File: config.mk
export PLATFORM = asap7
export DESIGN_NAME = seven_segment_scanner
export DESIGN_NICKNAME = d
export VERILOG_FILES = /design/src/rtl/seven_segment_scanner.sv
export SDC_FILE = /design/constraint.sdc
export NUM_CORES = 1
export LEC_CHECK = 0
export BUFFER_PORTS_ARGS = -buffer_cell BUFx4_ASAP7_75t_R
export CAP_MARGIN = 40
export CORE_MARGIN = 2
export CORE_UTILIZATION = 30
export CORNER = BC
export DETAILED_ROUTE_END_ITERATION = 10
export MAX_ROUTING_LAYER = M5
export PLACE_DENSITY_LB_ADDON = 0.05
export SLEW_MARGIN = 20
export SYNTH_ARGS = -nofsm -noshare
export SYNTH_HDL_FRONTEND = slang
export SYNTH_SLANG_ARGS = --single-unit
File: constraint.sdc
# times in ps, capacitances in fF
create_clock -name clk -period 322 [get_ports clk]
set_clock_uncertainty 15 [all_clocks]
set_input_delay 32.2 -clock clk [delete_from_list [all_inputs] [get_ports clk]]
set_output_delay 32.2 -clock clk [all_outputs]
set_load 2 [all_outputs]
File: src/rtl/seven_segment_scanner.sv
// Four-digit common-anode seven-segment scanner with a double-buffered value
// committed at frame boundaries. Optional leading-zero blanking via SEG_LZ_BLANK_EN.
module seven_segment_scanner #(
  parameter int CLK_DIV = 100000
) (
  input  logic        clk,
  input  logic        reset,
  input  logic [15:0] value,
  input  logic        load,
  input  logic [3:0]  dp_in,
  input  logic [3:0]  digit_en,
  output logic [3:0]  an,
  output logic        cg,
  output logic        cf,
  output logic        ce,
  output logic        cd,
  output logic        cc,
  output logic        cb,
  output logic        ca,
  output logic        dp,
  output logic        busy,
  output logic        frame_done
);

  localparam int PW = (CLK_DIV > 1) ? $clog2(CLK_DIV) : 1;
  localparam logic [PW-1:0] PRESCALE_LAST = PW'(CLK_DIV - 1);

  logic [PW-1:0] prescaler;
  logic [1:0]    idx;
  logic [15:0]   disp_val;
  logic [3:0]    disp_dp;
  logic [15:0]   pend_val;
  logic [3:0]    pend_dp;
  logic          pend_valid;
  logic [6:0]    seg;

  logic          tick;
  logic          boundary;
  logic [3:0]    nib;
  logic          blank;
  logic [3:0]    next_an;
  logic [6:0]    next_seg;
  logic          next_dp;

  assign tick     = (prescaler == PRESCALE_LAST);
  assign boundary = tick && (idx == 2'd3);
  assign busy     = pend_valid;
  assign {cg, cf, ce, cd, cc, cb, ca} = seg;

  function automatic logic [6:0] hex_to_seg(input logic [3:0] n);
    case (n)
      4'h0: hex_to_seg = 7'h40;
      4'h1: hex_to_seg = 7'h79;
      4'h2: hex_to_seg = 7'h24;
      4'h3: hex_to_seg = 7'h30;
      4'h4: hex_to_seg = 7'h19;
      4'h5: hex_to_seg = 7'h12;
      4'h6: hex_to_seg = 7'h02;
      4'h7: hex_to_seg = 7'h78;
      4'h8: hex_to_seg = 7'h00;
      4'h9: hex_to_seg = 7'h10;
      4'hA: hex_to_seg = 7'h08;
      4'hB: hex_to_seg = 7'h03;
      4'hC: hex_to_seg = 7'h46;
      4'hD: hex_to_seg = 7'h21;
      4'hE: hex_to_seg = 7'h06;
      default: hex_to_seg = 7'h0E;
    endcase
  endfunction

  // NOTE: every always_comb output gets a default first so no path can infer a latch.
  always_comb begin
    nib   = disp_val[{idx, 2'b00} +: 4];
    blank = 1'b0;
`ifdef SEG_LZ_BLANK_EN
    // A digit goes dark only if it and every digit above it are zero; digit 0 always shows.
    case (idx)
      2'd3:    blank = (disp_val[15:12] == 4'h0);
      2'd2:    blank = (disp_val[15:8]  == 8'h00);
      2'd1:    blank = (disp_val[15:4]  == 12'h000);
      default: blank = 1'b0;
    endcase
`endif
    next_an  = (digit_en[idx] && !blank) ? ~(4'b0001 << idx) : 4'b1111;
    next_dp  = blank | ~disp_dp[idx];
    next_seg = blank ? 7'h7F : hex_to_seg(nib);
  end

  // NOTE: sequential state uses non-blocking assignments so every register samples pre-edge values.
  always_ff @(posedge clk or posedge reset) begin
    if (reset) begin
      prescaler  <= '0;
      idx        <= 2'd0;
      disp_val   <= 16'h0000;
      disp_dp    <= 4'h0;
      pend_val   <= 16'h0000;
      pend_dp    <= 4'h0;
      pend_valid <= 1'b0;
    end else begin
      prescaler <= tick ? '0 : prescaler + 1'b1;
      if (tick) idx <= idx + 2'd1;
      if (boundary && pend_valid) begin
        disp_val <= pend_val;
        disp_dp  <= pend_dp;
      end
      // A load on the commit cycle refills pending; the commit above still sees the old contents.
      if (load) begin
        pend_val   <= value;
        pend_dp    <= dp_in;
        pend_valid <= 1'b1;
      end else if (boundary) begin
        pend_valid <= 1'b0;
      end
    end
  end

  always_ff @(posedge clk or posedge reset) begin
    if (reset) begin
      an         <= 4'b1111;
      seg        <= 7'h7F;
      dp         <= 1'b1;
      frame_done <= 1'b0;
    end else begin
      an         <= next_an;
      seg        <= next_seg;
      dp         <= next_dp;
      frame_done <= boundary;
    end
  end

endmodule
; After elaboration in Yosys (flattened, before gate mapping)
; Memory sizes are Yosys's and may differ from the RTL's. A register that Yosys moved wholly into a read port is not among the register bits.
; Index checks and enable logic that the tools add are counted.
[word_totals]
regBits = 66
elab_cells = 31
memories = 1
out_inout_bits = 14
input_bits = 27
mem_bits_ro = 112
[memory_table]
columns = memory, depth, word_bits, read_ports, rd_ports_with_merged_regs, write_ports, line
row1 = (no name shown), 16, 7, 1, 1, 0, 51  ; case (n)
[op_classes]
addsub = 2
eq_ne = 2
order_cmp = 1
bitwise = 2
shift = 2
n_reduce_logical = 3
mux = 8
[ops]
columns = op, count
row1 = "adder 17 x 1 -> 17 bit, second input constant", 1
row2 = "== test 17 bit, second input constant", 1
row3 = 2-to-1 mux 17 bit, 1
row4 = variable part select 16 x 5 -> 4 bit, 1
row5 = binary-select mux 1 bit (select 2 bit), 2
row6 = 2-to-1 mux 1 bit, 4
row7 = 2-to-1 mux 4 bit, 1
row8 = inverter 4 bit, 1
row9 = "left shift 1 x 2 -> 4 bit, first input constant", 1
row10 = "< comparator 2 x 3 -> 1 bit, second input constant", 1
row11 = "adder 2 x 1 -> 2 bit, second input constant", 1
row12 = "== test 2 bit, second input constant", 1
row13 = logical AND 1 bit, 2
row14 = nonzero test 2 bit, 1
row15 = inverter 1 bit, 1

; Longest topological paths before layout
; Gate-level depths: netlist (run 1).
[logic_depth]
ltp_word = 4
ltp_mapped = 7
mapped_depth_nobuf = 5

; Least setup slack after synthesis (run 1)
; No wires, ideal clock.
[synth_path]
path_kind = flip-flop to flip-flop
from = register prescaler[0]
to = register prescaler[16]
path_buffers = 0
setup_ps = 15.4
stages_incl_launch_ff = 6
setup_slack_ps = 90.0
t_required_ps = 291.6
t_arrival_ps = 201.6
period_less_slack_ps = 232.0
cell_sequence = DFFASRHQNx1 OR5x1 OR5x1 OR5x1 OR2x2 OAI21x1
[synth_via]
elab_chain_len = 2
elab_cells_between_ends = 3
classes_between = 1 x add/sub / 1 x eq/ne / 1 x mux
[synth_lines]
columns = item, line
row1 = from (decl), 28  ; logic [PW-1:0] prescaler;
row2 = from (signal assigned), 100  ; prescaler <= tick ? '0 : prescaler + 1'b1;
row3 = adder 17 x 1 -> 17 bit or == test 17 bit (tied branches), "100, 45"
row4 = 2-to-1 mux 17 bit *, 100
; Mark *: on every way between the ends. The rest lies on a longest branch, timed or not.
; A chain may end at the register's enable or synchronous reset.

; Final worst setup path (run 1)
[layout_path]
from = register prescaler[0]
to = register disp_val[6]
[layout_via]
elab_chain_len = 3
[layout_lines]
columns = item, line
row1 = == test 17 bit, 45  ; assign tick = (prescaler == PRESCALE_LAST);
row2 = logical AND 1 bit, 46  ; assign boundary = tick && (idx == 2'd3);
row3 = logical AND 1 bit, 102  ; if (boundary && pend_valid) begin
row4 = to (signal assigned), 103  ; disp_val <= pend_val;
row5 = to (decl), 30  ; logic [15:0] disp_val;
; No other way between the ends.

==> summary.md, run 1 <==
| Metric | Value |
|---|---|
| Least-Margin Pin Slew | `147 ps` |
| GR Overflow Total | `0` |
| M2 Track Usage GR | `between 10% and 20%` |
| IO Count | `41` |
| Synth top area cells | `DFFASRHQNx1 54%, AND2x2 5.6%, NAND2x1 5.3%, AOI21x1 4.8%, OA21x2 4.4%` |
| Share of layout cells above drive strength 1 | `between 40% and 50%` |
| Slowest CP cell | `OR4x1` |
| Vias in the first global route | `slightly above 3000` |
| Fin. max-slew vios | `0` |
| Die X | `between 15 and 20 um` |
| Final WS setup | `62.5 ps` |
| GRT Max-Usage Layer | `M2` |
| Fin. Hold Viols | `0` |
| M3 wire length | `405 um` |
| Worst slew margin | `between 50% and 60%` |
| MaxCap Viol Count | `0` |
| Synth Flop Type | `DFFASRHQNx1` |
| Clock slew at reported path FFs | `about 17 ps` |
| Drt first pass iters | `3` |
| Cell Area, Synth | `51.3 um2` |
| RSZ-0062 raised after global routing | `no` |
| YS warnings | `1` |
| Crit-path max cell delay | `59 ps` |
| Vias after detailed routing | `3304` |
| Global-route wire length before repair | `about 1500 um` |
| Area post-placement | `60.7 um2` |
| Post-DP HPWL | `approximately 650 um` |
| Site Rows | `47` |
| Crit path buffers/inverters | `0` |
| Hold wc startpoint | `digit_en[0]` |
| Worst R2R Setup Slack | `about 63 ps` |
| Die ar. | `a little under 300 um2` |
| Mapped Cells | `323` |
| Diode count | `0` |
| RR Endpoint | `disp_val[6]$_DFFE_PP0P_` |
| Fmax | `roughly 3.9 GHz` |
| Global Route M3 Usage | `6.92%` |
| Crit path kind | `flip-flop to flip-flop` |
| Status | `complete, no violations` |
| Final period utilization | `80.6%` |
| Grt M4 use | `1.32%` |
| CTS Root Cell | `BUFx4` |
| DR WL/cell | `roughly 1.6 um` |
| CP cell instances | `OR5x1 -> OR2x2 -> OR4x1 -> AND2x2 -> AOI21x1` |
| HP Class | `primary input to flip-flop` |
| Vias per inst | `around 5.7` |
| Family with the most delay on the worst path | `simple AND/OR/NAND/NOR gates` |
| CTS tree | `done` |
| TNS Setup | `0 ps` |
| Wl on M2 | `445 um` |
| P&R area growth vs syn | `28.1%` |
| Tmin final | `259 ps` |
| Post-synth top area share | `53.9%` |
| Fin area | `65.7 um2` |
| Sequential Area | `~28 um2` |
| Final nets | `between 500 and 600` |
| Worst-Skew Late Latency | `between 40 and 50 ps` |
| Hold Path Stages | `4` |
| Share of flip-flops with an asynchronous set or reset | `100%` |
| Fillers | `839` |
| Hold Path End | `an[0]$_DFF_PP1_` |
| H-tree depth | `3` |
| Multi-input gate area | `21.0 um2` |
| Pre-CTS setup slack | `67.1 ps` |
| CORE AREA | `165 um2` |
| Maximum VDD drop | `2.33 mV` |
| CP max FO | `20` |
| Mean Syn Cell Area | `between 0.15 and 0.2 um2` |
| Launching point of the worst reg2reg path | `prescaler[0]$_DFF_PP0_` |
| Worst path arrival time | `around 280 ps` |
| Post-route ant nets | `0` |
| Setup-failing EPs final | `0` |
| Synth cell types | `28` |
| Worst hold slack | `4.68 ps` |
| Post-Route WL | `932 um` |
| Leak | `33.5 nW` |
| Die height | `17.1 um` |
| M4 wire len | `46 um` |
| TritonCTS buffer count | `9` |
| CP required | `340 ps` |
| Initial Util | `31.1%` |
| Drt drc | `0` |
| FF+latch count, synth | `73` |
| Register area share after synthesis | `between 50% and 60%` |
| PD cells | `around 8100 mW/mm2` |
| Initial drt markers | `80` |
| Yosys top cell by area | `DFFASRHQNx1` |
| PortBufs | `40` |
| Global Route Usage Sum | `5.30%` |
| Critical Path End Type | `flip-flop` |
| Routability congestion estimate from global placement | `0.549` |
| Clk buf depth | `2` |
| FF-to-FF path depth | `5` |
| Clock sink total | `73` |
| Pin count of the biggest net entering global routing | `42` |
| Startpoint types | `flip-flop` |
-- through the flow --
step                power (mW)  instances  util [%]
floorplan                0.283        395         -
global route             0.555        582      39.8
detailed placement       0.299        519      36.7
finish                   0.535        582      39.8
global placement         0.299        519      36.7
CTS                      0.542        581      39.8
-- Yosys cell counts (2+ instances only) --
cell type	instances
INVx1	33
OR3x1	11
AND2x2	33
OR2x2	13
DFFASRHQNx1	73
XOR2x2	5
AO21x1	8
AO211x2	5
OA21x2	22
BUFx2	12
NOR2x1	6
XNOR2x2	5
OAI21x1	5
BUFx3	3
NAND2x1	31
AND4x1	9
OR4x1	3
OA211x2	6
AOI211x1	2
AOI21x1	21
OR5x1	4
AND3x1	7
-- cell usage in the layout (no fill, tap or decap) --
| cell | instances |
|---|---|
| DFFASRHQNx1 | 73 |
| TIEHIx1 | 73 |
| BUFx4 | 49 |
| BUFx2 | 48 |
| AND2x2 | 33 |
| INVx1 | 32 |
| NAND2x1 | 31 |
| OA21x2 | 22 |
| AOI21x1 | 21 |
| OR2x2 | 13 |
| OR3x1 | 11 |
| AND4x1 | 9 |
| AO21x1 | 8 |
| AND3x1 | 7 |
| NOR2x1 | 6 |
| OA211x2 | 6 |
| OAI21x1 | 5 |
| XNOR2x2 | 5 |
| XOR2x2 | 5 |
| AO211x2 | 5 |
| OR5x1 | 4 |
| BUFx3 | 4 |
| OR4x1 | 3 |
| INVx3 | 3 |
| INVx2 | 2 |
| AOI211x1 | 2 |
| BUFx8 | 2 |
| AND5x1 | 1 |
| MAJx2 | 1 |
| OA221x2 | 1 |
| AO221x1 | 1 |
| INVx5 | 1 |
| BUFx6f | 1 |
-- state kept, by name, summed over array words and instances, names as in the netlist --
signal	cells
pend_dp	4
idx	2
dp	1
busy	1
pend_val	16
disp_val	16
frame_done	1
prescaler	17
disp_dp	4
seg	7
an	4
-- report_power, final --
| group | leakage, nW | internal, mW | total (mW) | switching, mW |
|---|---|---|---|---|
| sequential | 8.02 | 0.236 | 0.245 | 0.00858 |
| clock | 1.26 | 0.106 | 0.231 | 0.126 |
| combinational | 24.3 | 0.0308 | 0.0587 | 0.0278 |
| total | 33.5 | 0.373 | 0.535 | 0.162 |
-- worst reg2reg max path, stage delays in order, from the launching register on --
cell         delay [ps]
DFFASRHQNx1          55
OR5x1                47
OR2x2                23
OR4x1                59
AND2x2               38
AOI21x1               9
-- final cells by class --
class	instances	area share (%)
tap	94	4.17
clock buffer	12	2.04
timing repair buffer	92	12.2
inverter	34	2.31
clock inverter	4	0.488
sequential	73	42.1
multi-input combinational	200	31.9
tie	73	4.86
-- worst max-delay path by stage --
stage	startpoint	end	depth (start not counted)
floorplan	reset	an[0]$_DFF_PP1_	1
global placement	prescaler[0]$_DFF_PP0_	disp_val[11]$_DFFE_PP0P_	5
global route	prescaler[0]$_DFF_PP0_	disp_val[7]$_DFFE_PP0P_	5
CTS	prescaler[0]$_DFF_PP0_	disp_val[15]$_DFFE_PP0P_	5
finish	prescaler[0]$_DFF_PP0_	disp_val[6]$_DFFE_PP0P_	5
detailed placement	prescaler[0]$_DFF_PP0_	disp_val[15]$_DFFE_PP0P_	5
-- what timing repair did --
action | CTS | global route
hold buffers | 46 | 1
setup buffers | 0 | 0
setup endpoints to repair | 0 | 0
endpoints found under the hold margin | 24 | 1
resized for setup | 0 | 0
-- layer usage --
metal  vias up  part of all wire [%]
M1        1315                     -
M2        1870                    48
M3          92                    43
M4          27                   4.9
M5           0                   3.8
M6           0                     0
M7           -                     0
-- logic make-up (layout without fill, tap and decap cells) --
group / after synthesis / after routing / synth area share [%]
compound gates: 71 / 71 / 16.7
xor+xnor: 10 / 10 / 3.13
flops: 73 / 73 / 53.9
buf+inv: 49 / 142 / 5.14
fa+ha+maj: 1 / 1 / 0.256
other cells: 1 / 73 / 0.0853
simple gates: 118 / 118 / 20.7
No activity file was read; power rests on OpenSTA's default activity.
==> run 2, diff against run 1 <==
- clock period: 322 -> 270 ps (I/O delays scaled with it)
==> run 2 against run 1 <==
  * First-iteration DRC count up 15%
  * Die area did not move
  * Utilization up 0.47 points
  * Maximum frequency rose by 7.1%
  * Via count is 1.4% higher
  * Non-clock buffer count is 6 higher
  * Largest cell class unchanged
  * Clock power up 34%
  * Worst hold slack lost 2.0 ps
  * Final cell count up 0.86%
==> summary.md, run 2 (synthesis results as in run 1) <==
| Metric | Value |
|---|---|
| Status | `complete, no violations` |
| Worst-Skew Late Latency | `about 47 ps` |
| Vias per inst | `around 5.7` |
| Final period utilization | `about nine tenths` |
| Share of layout cells above drive strength 1 | `about two fifths` |
| Hold wc startpoint | `digit_en[2]` |
| CORE AREA | `165 um2` |
| FF-to-FF path depth | `5` |
| DR WL/cell | `roughly 1.6 um` |
| Fin. max-slew vios | `0` |
| Vias in the first global route | `3112` |
| CTS Root Cell | `BUFx4` |
| GR Overflow Total | `0` |
| Worst slew margin | `between 70 and 80%` |
| Initial Util | `31.1%` |
| Top reg by flops | `prescaler` |
| Clk buf depth | `2` |
| Crit path kind | `flip-flop to flip-flop` |
| RSZ-0062 raised after global routing | `no` |
| Wl on M2 | `between 400 and 500 um` |
| Post-route ant nets | `0` |
| Slowest CP cell | `DFFASRHQNx1` |
| CP max FO | `6` |
| CP required | `about 290 ps` |
| Post-CTS setup buffers | `0` |
| HP Class | `primary input to flip-flop` |
| MaxCap Viol Count | `0` |
| Post-DP HPWL | `661 um` |
| Least-Margin Pin Slew | `94.8 ps` |
| Final core occ | `a little over 40%` |
| Vias after detailed routing | `3351` |
| Global Route Usage Sum | `approximately 5.4%` |
| Worst R2R Setup Slack | `28 ps` |
| Fin. Hold Viols | `0` |
| CTS tree | `done` |
| Fmax | `4.13 GHz` |
| Flip-flop count of the largest register after layout | `17` |
| Critical Path End Type | `flip-flop` |
| Worst path arrival time | `roughly 260 ps` |
| Initial drt markers | `~90` |
| Tmin final | `approximately 240 ps` |
| RR Endpoint | `prescaler[16]$_DFF_PP0_` |
| Setup-failing EPs final | `0` |
| M3 wire length | `393 um` |
| PD cells | `10100 mW/mm2` |
| Pin count of the biggest net entering global routing | `42` |
| Routability congestion estimate from global placement | `roughly 0.54` |
| TritonCTS buffer count | `9` |
| Hold Path End | `an[2]$_DFF_PP1_` |
| Drt drc | `0` |
| TNS Setup | `0 ps` |
| Post-Route WL | `933 um` |
| H-tree depth | `3` |
| Die X | `17.1 um` |
| Startpoint types | `flip-flop` |
| Crit-path max cell delay | `52 ps` |
| Maximum VDD drop | `2.38 mV` |
| Post-CTS sizing | `0` |
| Launching point of the worst reg2reg path | `prescaler[1]$_DFF_PP0_` |
| Diode count | `0` |
| P&R area growth vs syn | `29.6%` |
| Die height | `17.1 um` |
| Global-route wire length before repair | `1530 um` |
| Clock slew at reported path FFs | `17 ps` |
| M4 wire len | `~47 um` |
| CP cell instances | `OR5x1 -> OR5x1 -> OR5x1 -> OR2x2 -> OAI21x1` |
| Drt first pass iters | `4` |
| Final nets | `516` |
| CP dominant cell by count | `OR5x1` |
| Clock sink total | `73` |
| Leak | `~34 nW` |
| Die ar. | `between 200 and 300 um2` |
| Worst Setup SP | `prescaler[1]$_DFF_PP0_` |
| Hold Path Stages | `4` |
| PortBufs | `40` |
| Top Registers | `prescaler x17, disp_val x16, pend_val x16` |
| IO Count | `41` |
| Site Rows | `47` |
| Commonest non-fill, non-tap cells in the layout | `73 x DFFASRHQNx1, 73 x TIEHIx1, 50 x BUFx2` |
[run 2: cell types whose count changed in the layout (fill, tap and decap cells not counted), sizes merged]
cell,change
BUF,+8
INV,-3
[run 2: worst max-delay path, delay by kind of cell, from the launching register on]
kind	cells	cell delay (ps)
flops	1	52
compound gates	1	5
simple gates	4	154
[run 2: worst max path at each step]
stage	endpoint	slack [ps]	cells past startpoint
4_1_cts	prescaler[16]$_DFF_PP0_	29	5
3_3_place_gp	prescaler[16]$_DFF_PP0_	34	5
5_1_grt	prescaler[16]$_DFF_PP0_	24	5
3_5_place_dp	prescaler[16]$_DFF_PP0_	32	5
2_1_floorplan	an[0]$_DFF_PP1_	23	1
6_report	prescaler[16]$_DFF_PP0_	28	5
[run 2: report_power, final]
| part | switching, mW | leakage [nW] | internal [mW] | total (mW) |
|---|---|---|---|---|
| registers | 0.0102 | 8.02 | 0.282 | 0.292 |
| logic | 0.0335 | 24.9 | 0.0376 | 0.0711 |
| clock network | 0.141 | 1.54 | 0.169 | 0.310 |
| total | 0.185 | 34.5 | 0.488 | 0.674 |
[run 2: area by class of cell]
type	count	area [um2]
Inverter	34	1.52
Tie cell	73	3.19
Tap cell	94	2.74
Sequential cell	73	27.7
Clock inverter	1	0.0729
Timing Repair Buffer	98	8.56
Fill cell	834	98.6
Multi-Input combinational cell	200	21.0
Clock buffer	14	1.81
[run 2: what timing repair did]
| action | in CTS | in global routing |
|---|---|---|
| hold buffers | 49 | 0 |
| setup endpoints to repair | 0 | 0 |
| hold endpoints to repair | 40 | 0 |
[run 2: stage by stage]
stage | std cells | cell area [um2] | total power, mW | hold slack [ps] | worst slack, ps
after floorplan | 395 | 54.5 | 0.338 | 7.04 | 23.2
after global placement | 523 | 61.1 | 0.356 | 23.1 | 34.1
after detailed placement | 523 | 61.1 | 0.357 | 23.1 | 32.4
after CTS | 587 | 66.5 | 0.683 | 0.857 | 28.9
after global routing | 587 | 66.5 | 0.698 | 1.22 | 24.2
final | 587 | 66.5 | 0.674 | 2.66 | 27.6
[run 2: per-layer routing]
| metal | global-route usage (%) | share of wire [%] | up-vias |
|---|---|---|---|
| M4 | 1.36 | 5.0 | 28 |
| M7 | - | 0 | - |
| M5 | 1.98 | 4.0 | 0 |
| M2 | 10.4 | 49 | 1884 |
| M6 | - | 0 | 0 |
| M3 | 6.90 | 42 | 113 |
| M1 | - | - | 1326 |
==> run 3, diff against run 2 <==
- PLACE_DENSITY_LB_ADDON: 0.05 -> unset
==> run 3 against run 2 <==
  * Total power up 0.23%
  * Clock power hardly changed
  * Critical path depth did not move
  * Flip-flop and latch count unchanged
  * Wire length decreased by 6.5%
  * Utilization barely moved
  * Sequential share of layout area hardly changed
==> summary.md, run 3 (synthesis results as in run 1) <==
| Metric | Value |
|---|---|
| Initial drt markers | `85` |
| Global Route Usage Sum | `between 5 and 6%` |
| CTS Root Cell | `BUFx4` |
| Fin. max-slew vios | `0` |
| Post-route ant nets | `0` |
| Worst hold slack | `approximately 2.7 ps` |
| Critical Path End Type | `flip-flop` |
| Tmin final | `243 ps` |
| Site Rows | `47` |
| Clk buf depth | `2` |
| Fin. Hold Viols | `0` |
| HP Class | `primary input to flip-flop` |
| Worst path arrival time | `261 ps` |
| Post-route non-filler standard cell count | `586` |
| Worst-Skew Late Latency | `approximately 47 ps` |
| Die X | `roughly 17 um` |
| Worst slew margin | `60.2%` |
| Area post-placement | `61.0 um2` |
| Fillers | `781` |
| Final core occ | `between 40% and 50%` |
| Worst R2R Setup Slack | `between 20 and 30 ps` |
| Diode count | `0` |
| Hold wc startpoint | `digit_en[1]` |
| Post-DP HPWL | `638 um` |
| Clock sink total | `73` |
| Fin area | `about 66 um2` |
| Clock slew at reported path FFs | `17 ps` |
| PD cells | `between 10000 and 15000 mW/mm2` |
| GR Overflow Total | `0` |
| Launching point of the worst reg2reg path | `prescaler[0]$_DFF_PP0_` |
| CTS tree | `done` |
| Drt first pass iters | `2` |
| Commonest non-fill, non-tap cells in the layout | `73 x DFFASRHQNx1, 73 x TIEHIx1, 49 x BUFx4` |
| H-tree depth | `3` |
| Leak | `approximately 34 nW` |
| Top reg by flops | `prescaler` |
| Share of layout cells above drive strength 1 | `a little over two fifths` |
| Die ar. | `292 um2` |
| Setup-failing EPs final | `0` |
| Pin count of the biggest net entering global routing | `42` |
| Vias in the first global route | `3187` |
| CP max FO | `6` |
| Least-Margin Pin Slew | `127 ps` |
| Status | `complete, no violations` |
| Post-Route WL | `872 um` |
| Die height | `17.1 um` |
| Final nets | `between 500 and 600` |
| CP required | `288 ps` |
| Top Registers | `prescaler x17, disp_val x16, pend_val x16` |
| Fmax | `4.12 GHz` |
| IO Count | `41` |
| Critical path destination | `prescaler[16]$_DFF_PP0_` |
| Post-CTS setup buffers | `0` |
| Crit path kind | `flip-flop to flip-flop` |
| DR WL/cell | `between 1 and 1.5 um` |
| PortBufs | `40` |
| Initial Util | `approximately 31%` |
| TNS Setup | `0 ps` |
| P&R area growth vs syn | `29.5%` |
| Vias after detailed routing | `about 3300` |
| Flip-flop count of the largest register after layout | `17` |
| Post-CTS sizing | `0` |
| Vias per inst | `5.57` |
| Global-route wire length before repair | `roughly 1500 um` |
| Worst Setup SP | `prescaler[0]$_DFF_PP0_` |
| MaxCap Viol Count | `0` |
| Final period utilization | `90.0%` |
| CORE AREA | `165 um2` |
| Maximum VDD drop | `3.01 mV` |
| TritonCTS buffer count | `9` |
| Placed instance count | `522` |
| Startpoint types | `flip-flop` |
| Routability congestion estimate from global placement | `0.576` |
| FF-to-FF path depth | `5` |
| Drt drc | `0` |
| RR Endpoint | `prescaler[16]$_DFF_PP0_` |
| RSZ-0062 raised after global routing | `no` |
==> run 3: changes by cell type in the layout (fill, tap and decap cells not counted) <==
| cell | before | now |
|---|---|---|
| BUFx2 | 50 | 48 |
| BUFx3 | 7 | 6 |
| INVx3 | 1 | 2 |
| INVx4 | 0 | 1 |
==> run 3: where the power goes <==
part           switching, mW  leakage, nW  internal [mW]
registers             0.0102         8.02          0.282
logic                 0.0334         24.8         0.0374
clock network          0.144         1.61          0.168
total                  0.187         34.4          0.488
==> run 3: cell type report <==
cell class / count / area, um2 / share of cell area (%)
multi-input cells: 200 / 21.0 / 31.5
flip-flops and latches: 73 / 27.7 / 41.7
well taps: 94 / 2.74 / 4.13
inverters: 34 / 1.52 / 2.28
clock buffers: 13 / 1.74 / 2.61
tie cells: 73 / 3.19 / 4.81
clock inverters: 3 / 0.233 / 0.351
repair buffers: 96 / 8.40 / 12.6
==> run 3: worst min-delay path by stage <==
stage                       to  slack [ps]  depth (start not counted)
3_5_place_dp   an[3]$_DFF_PP1_          23                          2
4_1_cts        an[2]$_DFF_PP1_         0.9                          4
6_report       an[1]$_DFF_PP1_           3                          4
5_1_grt        an[2]$_DFF_PP1_         0.6                          4
3_3_place_gp   an[3]$_DFF_PP1_          23                          2
2_1_floorplan  an[3]$_DFF_PP1_           7                          1
==> run 3: critical path: stages (launching register included) <==
cell         delay (ps)
DFFASRHQNx1          55
OR5x1                46
OR5x1                48
OR5x1                40
OR2x2                20
OAI21x1               5
==> run 3: timing repair <==
item | 4_1_cts | 5_1_grt
hold buffers | 48 | 0
endpoints found under the hold margin | 44 | 0
endpoints found under the setup margin | 0 | 0
==> run 3: per-stage QoR <==
step           power (mW)  setup slack, ps
2_1_floorplan       0.338             23.2
3_3_place_gp        0.356             32.1
4_1_cts             0.682             26.2
3_5_place_dp        0.356             29.7
6_report            0.675             27.1
5_1_grt             0.700             21.8
==> run 3: routing by layer <==
| layer | vias to the layer above | track usage (%) | part of all wire [%] | wire (um) |
|---|---|---|---|---|
| M7 | - | - | 0 | 0 |
| M6 | 0 | - | 0 | 0 |
| M5 | 0 | 1.97 | 3.9 | 34 |
| M4 | 26 | 1.09 | 5.5 | 48 |
| M3 | 90 | 6.87 | 45 | 390 |
| M2 | 1825 | 9.21 | 46 | 399 |
| M1 | 1323 | - | - | - |
